--- config.mk ---
export PLATFORM = asap7
export DESIGN_NAME = hazard_controller
export DESIGN_NICKNAME = d
export VERILOG_FILES = /design/src/rtl/hazard_controller.sv
export SDC_FILE = /design/constraint.sdc
export NUM_CORES = 1
export LEC_CHECK = 0
export ABC_AREA = 1
export BUFFER_PORTS_ARGS = -buffer_cell BUFx2_ASAP7_75t_R
export CAP_MARGIN = 30
export CELL_PAD_IN_SITES_DETAIL_PLACEMENT = 0
export CELL_PAD_IN_SITES_GLOBAL_PLACEMENT = 1
export CORE_ASPECT_RATIO = 1.5
export CORE_MARGIN = 1.2
export CORE_UTILIZATION = 32
export CORNER = BC
export CTS_CLUSTER_SIZE = 8
export DETAILED_ROUTE_END_ITERATION = 7
export PLACE_DENSITY = 0.89
export SLEW_MARGIN = 20
export SYNTH_ARGS = -nofsm -noshare
export SYNTH_HDL_FRONTEND = slang
export SYNTH_SLANG_ARGS = --single-unit
--- constraint.sdc ---
# times in ps, capacitances in fF
create_clock -name clk -period 330 [get_ports clk]
set_clock_uncertainty 20 [all_clocks]
set_input_delay 49.5 -clock clk [delete_from_list [all_inputs] [get_ports clk]]
set_output_delay 49.5 -clock clk [all_outputs]
set_load 0.5 [all_outputs]
--- src/rtl/hazard_controller.sv ---
// Pipeline hazard sequencer: decode forwarding selects, load-use bubbles, branch squash
// and a memory-busy freeze with watchdog. Optional counters: define HAZARD_PERF_CNT_EN.
module hazard_controller #(
  parameter int MEM_TIMEOUT = 16
) (
  input  logic        clk,
  input  logic        rst,
  input  logic [4:0]  rsD,
  input  logic [4:0]  rtD,
  input  logic        useRsD,
  input  logic        useRtD,
  input  logic        branchD,
  input  logic        branchTakenD,
  input  logic [4:0]  writeRegE,
  input  logic        regWriteE,
  input  logic        mem2RegE,
  input  logic        memWriteE,
  input  logic [4:0]  writeRegM,
  input  logic        regWriteM,
  input  logic        memReady,
  output logic [1:0]  fad,
  output logic [1:0]  fbd,
  output logic        stallF,
  output logic        stallD,
  output logic        flushD,
  output logic        flushE,
  output logic        pcSelF,
  output logic        freeze,
  output logic        memError,
  output logic [31:0] stallCount,
  output logic [31:0] flushCount,
  output logic        state_dbg
);

  typedef enum logic {RUN = 1'b0, WAIT = 1'b1} state_t;

  localparam logic [7:0] TIMEOUT_C = 8'(MEM_TIMEOUT);

  state_t     state_q, state_d;
  logic [7:0] wait_cnt_q, wait_cnt_d;
  logic       mem_error_q, mem_error_d;
  logic       mem2reg_m_q, mem2reg_m_d;
  logic       mem_write_m_q, mem_write_m_d;
  logic       mem_op_m, lu_haz, freeze_int, live;
  logic [1:0] fad_raw, fbd_raw;

  function automatic logic [1:0] fwd_sel(
    input logic [4:0] src,
    input logic [4:0] wr_e, input logic rw_e, input logic m2r_e,
    input logic [4:0] wr_m, input logic rw_m, input logic m2r_m
  );
    logic [1:0] sel;
    sel = 2'd0;
    if (src != 5'd0 && rw_e && wr_e == src && !m2r_e) sel = 2'd1;
    else if (src != 5'd0 && rw_m && wr_m == src)      sel = m2r_m ? 2'd2 : 2'd3;
    return sel;
  endfunction

  assign mem_op_m = mem2reg_m_q | mem_write_m_q;
  assign live     = ~rst;

  always_comb begin
    state_d     = state_q;
    wait_cnt_d  = wait_cnt_q;
    mem_error_d = mem_error_q;
    freeze_int  = 1'b0;
    case (state_q)
      RUN: begin
        if (mem_op_m && !memReady) begin
          freeze_int = 1'b1;
          wait_cnt_d = 8'd1;
          state_d    = WAIT;
        end
      end
      WAIT: begin
        freeze_int = !memReady && (wait_cnt_q < TIMEOUT_C);
        if (memReady) begin
          wait_cnt_d = 8'd0;
          state_d    = RUN;
        end else if (wait_cnt_q >= TIMEOUT_C) begin
          // Give up: release the pipeline and let the access retire with bad data.
          wait_cnt_d  = 8'd0;
          mem_error_d = 1'b1;
          state_d     = RUN;
        end else begin
          wait_cnt_d = wait_cnt_q + 8'd1;
        end
      end
      default: state_d = RUN;
    endcase
  end

  always_comb begin
    mem2reg_m_d   = freeze_int ? mem2reg_m_q   : mem2RegE;
    mem_write_m_d = freeze_int ? mem_write_m_q : memWriteE;
    lu_haz  = regWriteE && mem2RegE && (writeRegE != 5'd0) &&
              ((useRsD && writeRegE == rsD) || (useRtD && writeRegE == rtD));
    fad_raw = fwd_sel(rsD, writeRegE, regWriteE, mem2RegE, writeRegM, regWriteM, mem2reg_m_q);
    fbd_raw = fwd_sel(rtD, writeRegE, regWriteE, mem2RegE, writeRegM, regWriteM, mem2reg_m_q);
  end

  always_ff @(posedge clk or posedge rst) begin
    if (rst) begin
      state_q       <= RUN;
      wait_cnt_q    <= 8'd0;
      mem_error_q   <= 1'b0;
      mem2reg_m_q   <= 1'b0;
      mem_write_m_q <= 1'b0;
    end else begin
      state_q       <= state_d;
      wait_cnt_q    <= wait_cnt_d;
      mem_error_q   <= mem_error_d;
      mem2reg_m_q   <= mem2reg_m_d;
      mem_write_m_q <= mem_write_m_d;
    end
  end

  // Reset forces every combinational output low, whatever the datapath presents.
  assign fad       = live ? fad_raw : 2'd0;
  assign fbd       = live ? fbd_raw : 2'd0;
  assign freeze    = live & freeze_int;
  assign stallF    = live & (lu_haz | freeze_int);
  assign stallD    = live & (lu_haz | freeze_int);
  assign flushE    = live & lu_haz & ~freeze_int;
  assign flushD    = live & branchD & branchTakenD & ~lu_haz & ~freeze_int;
  assign pcSelF    = flushD;
  assign memError  = mem_error_q;
  assign state_dbg = state_q;

`ifdef HAZARD_PERF_CNT_EN
  logic [31:0] stall_count_q, stall_count_d, flush_count_q, flush_count_d;

  always_comb begin
    stall_count_d = stall_count_q;
    flush_count_d = flush_count_q;
    if (stallD && stall_count_q != 32'hFFFF_FFFF) stall_count_d = stall_count_q + 32'd1;
    if ((flushD || flushE) && flush_count_q != 32'hFFFF_FFFF) flush_count_d = flush_count_q + 32'd1;
  end

  always_ff @(posedge clk or posedge rst) begin
    if (rst) begin
      stall_count_q <= 32'd0;
      flush_count_q <= 32'd0;
    end else begin
      stall_count_q <= stall_count_d;
      flush_count_q <= flush_count_d;
    end
  end

  assign stallCount = stall_count_q;
  assign flushCount = flush_count_q;
`else
  assign stallCount = 32'd0;
  assign flushCount = 32'd0;
`endif

endmodule

After elaboration in Yosys (flattened, before gate mapping)
Cells that the tools add are included.

Flip-flop bits (word level): 12. Input port bits: 31. Output and inout bits: 76. Logic and storage cells: 68.

Order comparisons: 2. Muxes and demuxes: 16. Add/subtract/negate cells: 1. Reductions and logical operators: 24. Bitwise operators: 15. Equality and inequality tests: 5.

Operator list (number): two-way mux 8 bit (3); equality test 5 bit (4); logical AND 1 bit (17); case mux 8 bit (2 select lines) (1); nonzero test 5 bit (3); two-way mux 2 bit (6); adder 8 x 1 -> 8 bit, second input constant (1); AND 1 bit (8); >= comparator 8 x 5 -> 1 bit, second input constant (1); less-than comparator 8 x 5 -> 1 bit, second input constant (1); inverter 1 bit (5); two-way mux 1 bit (4); case mux 1 bit (2 select lines) (2); AND reduction 3 bit (1); zero test 1 bit (2); != test 2 bit, second input constant (1); OR 1 bit (2); logical OR 1 bit (1).

Longest topological paths before layout
Gate-level depths: netlist (run 1).

Depth after elaboration: 7. Mapped depth: 8. Gate-level depth less buffers: 8.

Least setup slack after synthesis (run 1)
OpenSTA, ideal clock, no wires.

Path kind: flip-flop to output port. From: register state_q (netlist: state_dbg). To: output port pcSelF. Arrival time: 159.8 ps. Required time: 260.5 ps. Stages on the path, launching flop included: 9. Setup slack: 100.7 ps. Buffers on the path: 2. Cell sequence: DFFASRHQNx1 > NOR2x2 > AND2x4 > AO21x1 > BUFx6f > INVx5 > AND2x2 > AND2x4 > BUFx2.

Longest elaborated chain between the ends: 4.

RTL lines: start: declaration (line 39) `state_t state_q, state_d;`; start signal: assignment (line 110) `state_q <= state_d;`; inverter 1 bit; case mux 1 bit (2 select lines) * (line 67) `case (state_q)`; named net freeze_int (line 44) `logic mem_op_m, lu_haz, freeze_int, live;`; inverter 1 bit * (line 125) `assign flushD = live & branchD & branchTakenD & ~lu_haz & ~freeze_int;`; AND 1 bit * (line 125); end: declaration (line 27) `output logic pcSelF,`.

The timed path passes the listed nets; every way through them passes the cells marked *.

Final worst setup path (run 1)
From: register state_q (netlist: state_dbg). To: output port pcSelF.

Longest elaborated chain between the ends: 4.

RTL lines (line): inverter 1 bit; case mux 1 bit (2 select lines) * (67); inverter 1 bit * (125); AND 1 bit * (125).

Mark *: on every way between the ends. The rest lies on a longest branch, timed or not.

==> impl_metrics.csv, run 1 <==
group,metric,value,unit
cells_and_area,syn_to_final_growth,18.2,%
timing,worst_slack,57.5,ps
synth,synth_area_per_cell,0.105,um2
synth,synth_cell_types,32,
timing,min_period,272,ps
drt,drt-total-wl,403,um
synth,synth.ff_latch_count,9,
power,cellPowerDensity,9530,nW/um2
clock_network,hold_buffers,0,
timing,setup_viol,0,
timing,hold_viol_final,0,
drt,drc,0,
floorplan,start_util,0.333,
clock_network,htreeDepth,1,
critical_path,cp.arrival,203,ps
floorplan,die_h,11.9,um
place,gp_congestion,0.519,
cells_and_area,layout_common_cells,"TIELOx1, BUFx2, INVx1",
floorplan,row_count,34,
global_route,grt_pass1_wl,620,um
cells_and_area,seq_area,3.41,um2
clock_network,cts.sinks,9,
cells_and_area,nNetsFinal,264,
clock_network,cts_tree,"built",
synth,syn-instance-count,182,
clock_network,cts_setup_buffers,0,
floorplan,dieArea,103,um2
cells_and_area,final_common_cell,"TIELOx1",
clock_network,ctsResizeCount,0,
power,p_leak,10.6,nW
drt,first_pass_iters,2,
cells_and_area,nFillCells,319,
global_route,gr-total-overflow,0,
power,ir_worst_vdd,1450,uV
floorplan,coreArea,57.5,um2
drt,wire_per_inst,1.34,um
global_route,grt_max_degree,15,
place,post-place-ws,80.4,ps
cells_and_area,drive_above_1_share,0.341,
run,maxCapViolations,0,
critical_path,worstPathMaxFanout,5,
outcome,status,"finished clean",
clock_network,cts-root-buf,"BUFx2",
timing,tightest_slew,49.0,ps
clock_network,clockBufferDepth,2,
clock_network,clk_latency,28,ps
floorplan,die_x,8.72,um
critical_path,start_kind,"register",
critical_path,worstPathRequired,261,ps
place,numPortBuffers,42,
timing,relSlewSlack,0.847,
clock_network,cts_buffers,3,
floorplan,pin_count,107,
place,place_hpwl,387,um
synth,yosysWarnings,1,
drt,vias_per_cell,4.47,
drt,ant_nets,0,
hold_path,worstHoldPathType,"in -> async",
synth,syn_area,19.1,um2
cells_and_area,diodes,0,
timing,rsz0062_at_grt,"no",
drt,drt_iter0_drc,1,
synth,yosysSeqAreaShare,0.178,
critical_path,critPathCaptureType,"output port",
timing,fmax,3670,MHz
timing,final.setup.tns,0,ps
cells_and_area,multi_input_area,9.64,um2
clock_network,clkSlewWorstSetupHoldPaths,12,ps
timing,slew_violations,0,
critical_path,path_class,"reg -> out",
global_route,grt_pass1_vias,1522,
timing,fin_crit_sh,0.826,
drt,vias,1342,
global_route,grtUsageTotal,0.0462,
worst paths after layout:
| kind | endpoint | depth (start not counted) | start | slack, ps |
|---|---|---|---|---|
| min reg2reg | memError | 2 | memError | 27 |
| min in group clk | mem_write_m_q | 2 | memWriteE | 14 |
| max | pcSelF | 7 | state_dbg | 58 |
| max in group asynchronous | wait_cnt_q[4] | 2 | rst | 262 |
| min | mem_write_m_q | 2 | rst | 13 |
| max reg2reg | mem2reg_m_q | 5 | state_dbg | 147 |
power by group:
group / switching (mW) / internal, mW
Clock: 0.0136 / 0.0160
Combinational: 0.0608 / 0.0599
Sequential: 0.0140 / 0.0512
Total: 0.0885 / 0.127
flip-flops by register name, indices dropped and copies added, names as in the netlist:
signal / count
mem2reg_m_q: 1
mem_write_m_q: 1
memError: 1
wait_cnt_q: 5
state_dbg: 1
metal layers:
layer | share of wire | track usage | wire length (um)
M2 | 0.29 | 0.0721 | 118
M3 | 0.40 | 0.0860 | 163
M4 | 0.18 | 0.0426 | 71
M5 | 0.12 | 0.0300 | 50
M6 | 0 | 0 | 0
M7 | 0 | 0 | 0
synth_stat cells (all sizes together):
library cell | n | area [um2]
BUF | 67 | 4.96
INV | 22 | 1.05
XNOR2 | 13 | 2.08
NOR2 | 10 | 0.933
AND2 | 9 | 0.962
DFFASRHQN | 9 | 3.41
AO21 | 8 | 0.714
NAND2 | 8 | 0.700
NOR3 | 4 | 0.642
OAI21 | 4 | 0.467
AND4 | 3 | 0.306
AO32 | 3 | 0.350
AOI22 | 3 | 0.437
OA21 | 3 | 0.306
AND3 | 2 | 0.175
AOI21 | 2 | 0.233
NAND3 | 2 | 0.321
OR4 | 2 | 0.204
AOI211 | 1 | 0.175
OA22 | 1 | 0.146
OAI22 | 1 | 0.146
OR2 | 1 | 0.0875
OR3 | 1 | 0.0875
TIEHI | 1 | 0.0437
TIELO | 1 | 0.0437
XOR2 | 1 | 0.160
area by class of cell:
type / instances / area share
Clock buffer: 4 / 0.0129
Tap cell: 68 / 0.0876
Multi-Input combinational cell: 82 / 0.426
Inverter: 22 / 0.0464
Sequential cell: 9 / 0.151
Tie cell: 73 / 0.141
Timing Repair Buffer: 42 / 0.135
cell families (layout without fill, tap and decap cells):
kind of cell    count (synthesis)  count (layout)  share of synthesized area
buf+inv                        89              68                      0.314
simple gates                   42              42                      0.231
compound gates                 26              26                      0.155
xor+xnor                       14              14                      0.117
flops                           9               9                      0.178
other cells                     2              73                    0.00457
per-stage QoR:
stage               total power [mW]  hold slack, ps  instance area, um2   util  cells
finish                         0.216            13.2                22.6  0.394    300
global route                   0.226            13.4                22.6  0.394    300
CTS                            0.216            13.9                22.6  0.394    300
detailed placement             0.187            26.7                22.3  0.388    296
global placement               0.186            26.8                22.3  0.388    296
floorplan                      0.182            24.9                22.2      -    253
critical path, stage by stage (launching register included):
cell and delay (ps):
DFFASRHQNx1 53, NOR2x2 15, AND2x4 18, AO21x1 32
INVx5 12, AND2x2 16, AND2x4 13, BUFx2 12
No activity file was read; power rests on OpenSTA's default activity.
==> run 2, diff against run 1 <==
--- a/config.mk
+++ b/config.mk
@@ -12,11 +12,11 @@
 export CELL_PAD_IN_SITES_GLOBAL_PLACEMENT = 1
 export CORE_ASPECT_RATIO = 1.5
 export CORE_MARGIN = 1.2
-export CORE_UTILIZATION = 32
+export CORE_UTILIZATION = 27
 export CORNER = BC
 export CTS_CLUSTER_SIZE = 8
 export DETAILED_ROUTE_END_ITERATION = 7
-export PLACE_DENSITY = 0.89
+export PLACE_DENSITY = 0.81
 export SLEW_MARGIN = 20
 export SYNTH_ARGS = -nofsm -noshare
 export SYNTH_HDL_FRONTEND = slang
==> constraint.sdc (replaced) <==
# times in ps, capacitances in fF
create_clock -name clk -period 219 [get_ports clk]
set_clock_uncertainty 20 [all_clocks]
set_input_delay 32.85 -clock clk [delete_from_list [all_inputs] [get_ports clk]]
set_output_delay 32.85 -clock clk [all_outputs]
set_load 0.5 [all_outputs]
==> run 2 against run 1 <==
Compared with the run above:
- the flow now finishes with violations (setup timing)
- critical path depth stayed put
- die area is 14% higher
- sequential cell count stayed put
- clock power is 56% higher
- non-clock buffer count is 9 higher
- cell area is 5.0% higher
- critical endpoint is now flushD
==> impl_metrics.csv, run 2 (synthesis results as in run 1) <==
group,metric,value,unit
outcome,status,"finished with violations",
outcome,violations,"setup timing",
drt,wirelength_m2,119,um
cells_and_area,diodes,0,
drt,first_pass_iters,2,
critical_path,cp_cell_sequence,"NOR2x2, AND2x4, AO21x2, INVx5, AND2x4, AND2x4, BUFx3",
critical_path,crit_buf_inv,2,
cells_and_area,fin_area,23.8,um2
global_route,grt_max_degree,13,
critical_path,rrSetupSlack,39,ps
critical_path,path_class,"reg -> out",
cells_and_area,seq_area,3.41,um2
floorplan,dieArea,118,um2
clock_network,clkSlewWorstSetupHoldPaths,14,ps
power,p_leak,11.5,nW
critical_path,crit_cells,7,
critical_path,start_kind,"register",
floorplan,start_util,0.282,
timing,tightest_slew,36.0,ps
timing,setup_viol,5,
timing,fmax,4390,MHz
cells_and_area,syn_to_final_growth,24.1,%
clock_network,cts_tree,"built",
power,pwr-share-comb,0.612,
global_route,grt_pass1_wl,661,um
power,ir_worst_vdd,3090,uV
floorplan,coreArea,68.0,um2
clock_network,cts-root-buf,"BUFx2",
drt,ant_nets,0,
critical_path,critPathCaptureType,"output port",
drt,drc,0,
place,dpl-instance-area,22.9,um2
power,p_int,0.223,mW
clock_network,clk_latency,29,ps
cells_and_area,largest_reg_flops,5,
clock_network,clockBufferDepth,2,
cells_and_area,top_register,"wait_cnt_q",
drt,wl_m4,80,um
drt,drt-total-wl,432,um
timing,min_period,228,ps
place,post-place-ws,9.99,ps
power,power_frac_seq,0.262,
global_route,gr-total-overflow,0,
clock_network,htreeDepth,1,
timing,rsz0062_at_grt,"yes",
hold_path,min_to,"mem2reg_m_q",
clock_network,cts_buffers,3,
cells_and_area,nNetsFinal,273,
critical_path,crit_family,"simple AND/OR/NAND/NOR gates",
power,swShare,0.391,
power,clkPwrFrac,0.126,
clock_network,cts.sinks,9,
cells_and_area,drive_above_1_share,0.369,
timing,worst_slack,-8.73,ps
hold_path,min_path_cells,2,
timing,relSlewSlack,0.888,
global_route,grtUsageTotal,0.0445,
timing,hold_viol_final,0,
cells_and_area,nFillCells,390,
run,maxCapViolations,0,
hold_path,worstHoldPathType,"in -> reg",
timing,final.setup.tns,-34.9,ps
floorplan,row_count,37,
floorplan,die_x,9.28,um
place,place_hpwl,414,um
critical_path,cpMostUsedCell,"AND2x4",
floorplan,pin_count,107,
critical_path,worstPathRequired,166,ps
cells_and_area,utilization,0.350,
critical_path,critPathSlowestCell,"DFFASRHQNx1",
timing,slew_violations,0,
power,p_sw,0.143,mW
cells_and_area,final_common_cell,"TIELOx1",
place,gp_congestion,0.530,
drt,vias_per_cell,4.30,
critical_path,r2r-start,"state_dbg",
power,cellPowerDensity,15400,nW/um2
critical_path,rr_worst_depth,7,
timing,fin_crit_sh,1.04,
drt,m3_length,198,um
drt,wire_per_inst,1.37,um
floorplan,die_h,12.7,um
place,numPortBuffers,42,
hold_path,min_from,"mem2RegE",
drt,highest_layer,"M5",
critical_path,cp.arrival,175,ps
global_route,grt_pass1_vias,1518,
cells_and_area,multi_input_area,9.71,um2
cells_and_area,layout_common_cells,"TIELOx1, BUFx2, INVx1",
critical_path,worstPathMaxFanout,3,
critical_path,r2r-end,"mem2reg_m_q",
drt,drt_iter0_drc,14,
drt,vias,1353,
critical_path,critPathMaxStageDelay,49,ps
[run 2: cell count changes in the layout (fill, tap and decap cells not counted), sizes merged]
cell	change
BUF	+9
[run 2: worst max-delay path by stage]
stage | startpoint | slack, ps | to
after floorplan | state_dbg | 6 | pcSelF
after global routing | state_dbg | -14 | pcSelF
after CTS | state_dbg | -9 | flushD
final | state_dbg | -9 | flushD
after global placement | rtD[2] | 11 | fbd[0]
after detailed placement | rtD[2] | 10 | fbd[0]
[run 2: what timing repair did]
item	4_1_cts	5_1_grt
endpoints found under the hold margin	1	0
setup buffers	3	1
resized for setup	8	0
setup endpoints to repair	6	5
hold buffers	1	0
pin swaps	1	0
[run 2: power groups by stage]
stage | clock, mW | sequential [mW] | combinational, mW
2_1_floorplan | 0 | 0.0971 | 0.176
3_3_place_gp | 0 | 0.0969 | 0.201
3_5_place_dp | 0 | 0.0974 | 0.202
4_1_cts | 0.0472 | 0.0963 | 0.222
5_1_grt | 0.0492 | 0.0978 | 0.237
6_report | 0.0462 | 0.0959 | 0.224
[run 2: cell type report]
| class | count | area share |
|---|---|---|
| repair buffers | 51 | 0.166 |
| well taps | 74 | 0.0908 |
| flip-flops and latches | 9 | 0.144 |
| clock buffers | 4 | 0.0123 |
| multi-input cells | 82 | 0.409 |
| tie cells | 73 | 0.134 |
| inverters | 22 | 0.0442 |
[run 2: per-layer routing]
layer | vias up | global-route usage
M6 | 0 | 0
M7 | - | 0
M1 | 556 | -
M3 | 127 | 0.0900
M4 | 44 | 0.0424
M2 | 626 | 0.0651
M5 | 0 | 0.0224
[run 2: metrics by stage]
stage	power, mW	instances	hold WS [ps]
4_1_cts	0.366	314	1.14
3_5_place_dp	0.300	306	26.2
2_1_floorplan	0.274	253	10.3
3_3_place_gp	0.298	306	25.8
5_1_grt	0.385	315	1.15
6_report	0.366	315	1.41
==> run 3, diff against run 2 <==
--- a/config.mk
+++ b/config.mk
@@ -14,6 +14,7 @@
 export CORE_MARGIN = 1.2
 export CORE_UTILIZATION = 27
 export CORNER = BC
+export CTS_BUF_LIST = BUFx4_ASAP7_75t_R BUFx8_ASAP7_75t_R
 export CTS_CLUSTER_SIZE = 8
 export DETAILED_ROUTE_END_ITERATION = 7
 export PLACE_DENSITY = 0.81
==> constraint.sdc (replaced) <==
# times in ps, capacitances in fF
create_clock -name clk -period 200 [get_ports clk]
set_clock_uncertainty 20 [all_clocks]
set_input_delay 30 -clock clk [delete_from_list [all_inputs] [get_ports clk]]
set_output_delay 30 -clock clk [all_outputs]
set_load 0.5 [all_outputs]
==> run 3 against run 2 <==
Compared with the run above:
- the run still ends with setup timing unresolved
- count of clock-buffer cells in the layout did not move
- register-to-register slack got worse by 21 ps
- sequential cell count did not move
- critical path type unchanged
- via count rose by 5.7%
- highest routed layer unchanged
- sequential power rose by 11%
==> impl_metrics.csv, run 3 (synthesis results as in run 1) <==
group,metric,value,unit
clock_network,cts_setup_buffers,0,
cells_and_area,nFillCells,362,
critical_path,cp_cell_sequence,"NOR2x2, AND2x4, AO21x2, INVx5, AND2x4, AND2x4, BUFx3",
timing,slew_violations,0,
floorplan,pin_count,107,
power,p_leak,12.8,nW
timing,fmax,4340,MHz
drt,vias,1430,
drt,m3_length,218,um
critical_path,cp.arrival,181,ps
cells_and_area,utilization,0.372,
critical_path,worstPathMaxFanout,3,
place,numPortBuffers,42,
timing,final.setup.tns,-164,ps
cells_and_area,syn_to_final_growth,31.9,%
global_route,grt_pass1_vias,1619,
floorplan,dieArea,118,um2
critical_path,critPathMaxStageDelay,48,ps
timing,worst_slack,-30.6,ps
drt,drt-total-wl,449,um
clock_network,cts.sinks,9,
cells_and_area,largest_reg_flops,5,
drt,drt_iter0_drc,5,
drt,vias_per_cell,4.39,
clock_network,clockBufferDepth,2,
global_route,grt_max_degree,13,
run,maxCapViolations,0,
critical_path,critPathSlowestCell,"DFFASRHQNx1",
floorplan,die_x,9.28,um
drt,first_pass_iters,2,
drt,wirelength_m2,129,um
drt,drc,0,
cells_and_area,diodes,0,
critical_path,worstPathRequired,150,ps
timing,hold_viol_final,0,
clock_network,cts-root-buf,"BUFx4",
critical_path,crit_buf_inv,2,
place,post-place-ws,-1.82,ps
timing,min_period,231,ps
critical_path,start_kind,"register",
drt,wire_per_inst,1.38,um
timing,relSlewSlack,0.889,
critical_path,path_class,"reg -> out",
place,dpl-instance-area,24.1,um2
cells_and_area,drive_above_1_share,0.405,
cells_and_area,fin_area,25.3,um2
place,gp_congestion,0.541,
outcome,status,"finished with violations",
timing,setup_viol,6,
critical_path,critPathCaptureType,"output port",
global_route,grt_pass1_wl,691,um
outcome,violations,"setup timing",
floorplan,coreArea,68.0,um2
drt,wl_m4,67,um
floorplan,start_util,0.282,
place,placed_cells,319,
power,cellPowerDensity,16800,nW/um2
clock_network,clk_latency,35,ps
clock_network,clkSlewWorstSetupHoldPaths,10,ps
power,total_power,0.424,mW
cells_and_area,final_common_cell,"TIELOx1",
floorplan,die_h,12.7,um
cells_and_area,layoutNonFillerInstCount,326,
critical_path,cpMostUsedCell,"AND2x4",
timing,fin_crit_sh,1.15,
timing,tightest_slew,35.6,ps
floorplan,row_count,37,
clock_network,cts_buffers,3,
place,place_hpwl,431,um
hold_path,worstHoldPathType,"in -> reg",
cells_and_area,layout_common_cells,"TIELOx1, BUFx2, BUFx3",
clock_network,htreeDepth,1,
clock_network,cts_tree,"built",
timing,rsz0062_at_grt,"yes",
power,ir_worst_vdd,2830,uV
global_route,gr-total-overflow,0,
critical_path,crit_family,"simple AND/OR/NAND/NOR gates",
timing,holdWs,0.186,ps
cells_and_area,nNetsFinal,284,
drt,ant_nets,0,
global_route,grtUsageTotal,0.0461,
cells_and_area,top_register,"wait_cnt_q",
run 3: final timing paths:
check,slack (ps),end,depth (start not counted),from
setup / recovery,-31,flushD,7,state_dbg
hold / removal,0.2,mem_write_m_q,3,memWriteE
setup reg to reg,18,mem2reg_m_q,7,state_dbg
hold reg to reg,27,memError,2,memError
max in group asynchronous,135,wait_cnt_q[1],4,rst
min in group asynchronous,8,wait_cnt_q[2],4,rst
run 3: area by class of cell:
type | instances | area (um2) | area share
timing repair buffer | 62 | 5.13 | 0.203
multi-input combinational | 82 | 9.90 | 0.392
sequential | 9 | 3.41 | 0.135
inverter | 22 | 1.05 | 0.0416
tie | 73 | 3.19 | 0.126
clock buffer | 4 | 0.408 | 0.0162
tap | 74 | 2.16 | 0.0855
run 3: per-layer routing:
metal,share of wire,vias up,GRT usage
M1,-,577,-
M2,0.29,681,0.0672
M3,0.49,128,0.0992
M4,0.15,44,0.0379
M5,0.078,0,0.0217
M6,0,0,0
M7,0,-,0
run 3: timing repair:
item,in CTS,in global routing
endpoints found under the hold margin,11,0
resized for setup,7,15
endpoints found under the setup margin,7,7
hold buffers,3,0
pin swaps,3,7
run 3: worst reg2reg max path: stages (launching register included):
cell         delay, ps
DFFASRHQNx1         48
NOR2x2              12
AND2x4              16
AO21x2              24
INVx5                8
BUFx3               13
BUFx3               14
AO21x2              15
run 3: power by group:
part	internal [mW]	total, mW	switching [mW]	leakage (nW)
clock network	0.0473	0.0705	0.0231	0.304
logic	0.134	0.248	0.114	11.5
registers	0.0845	0.106	0.0210	0.974
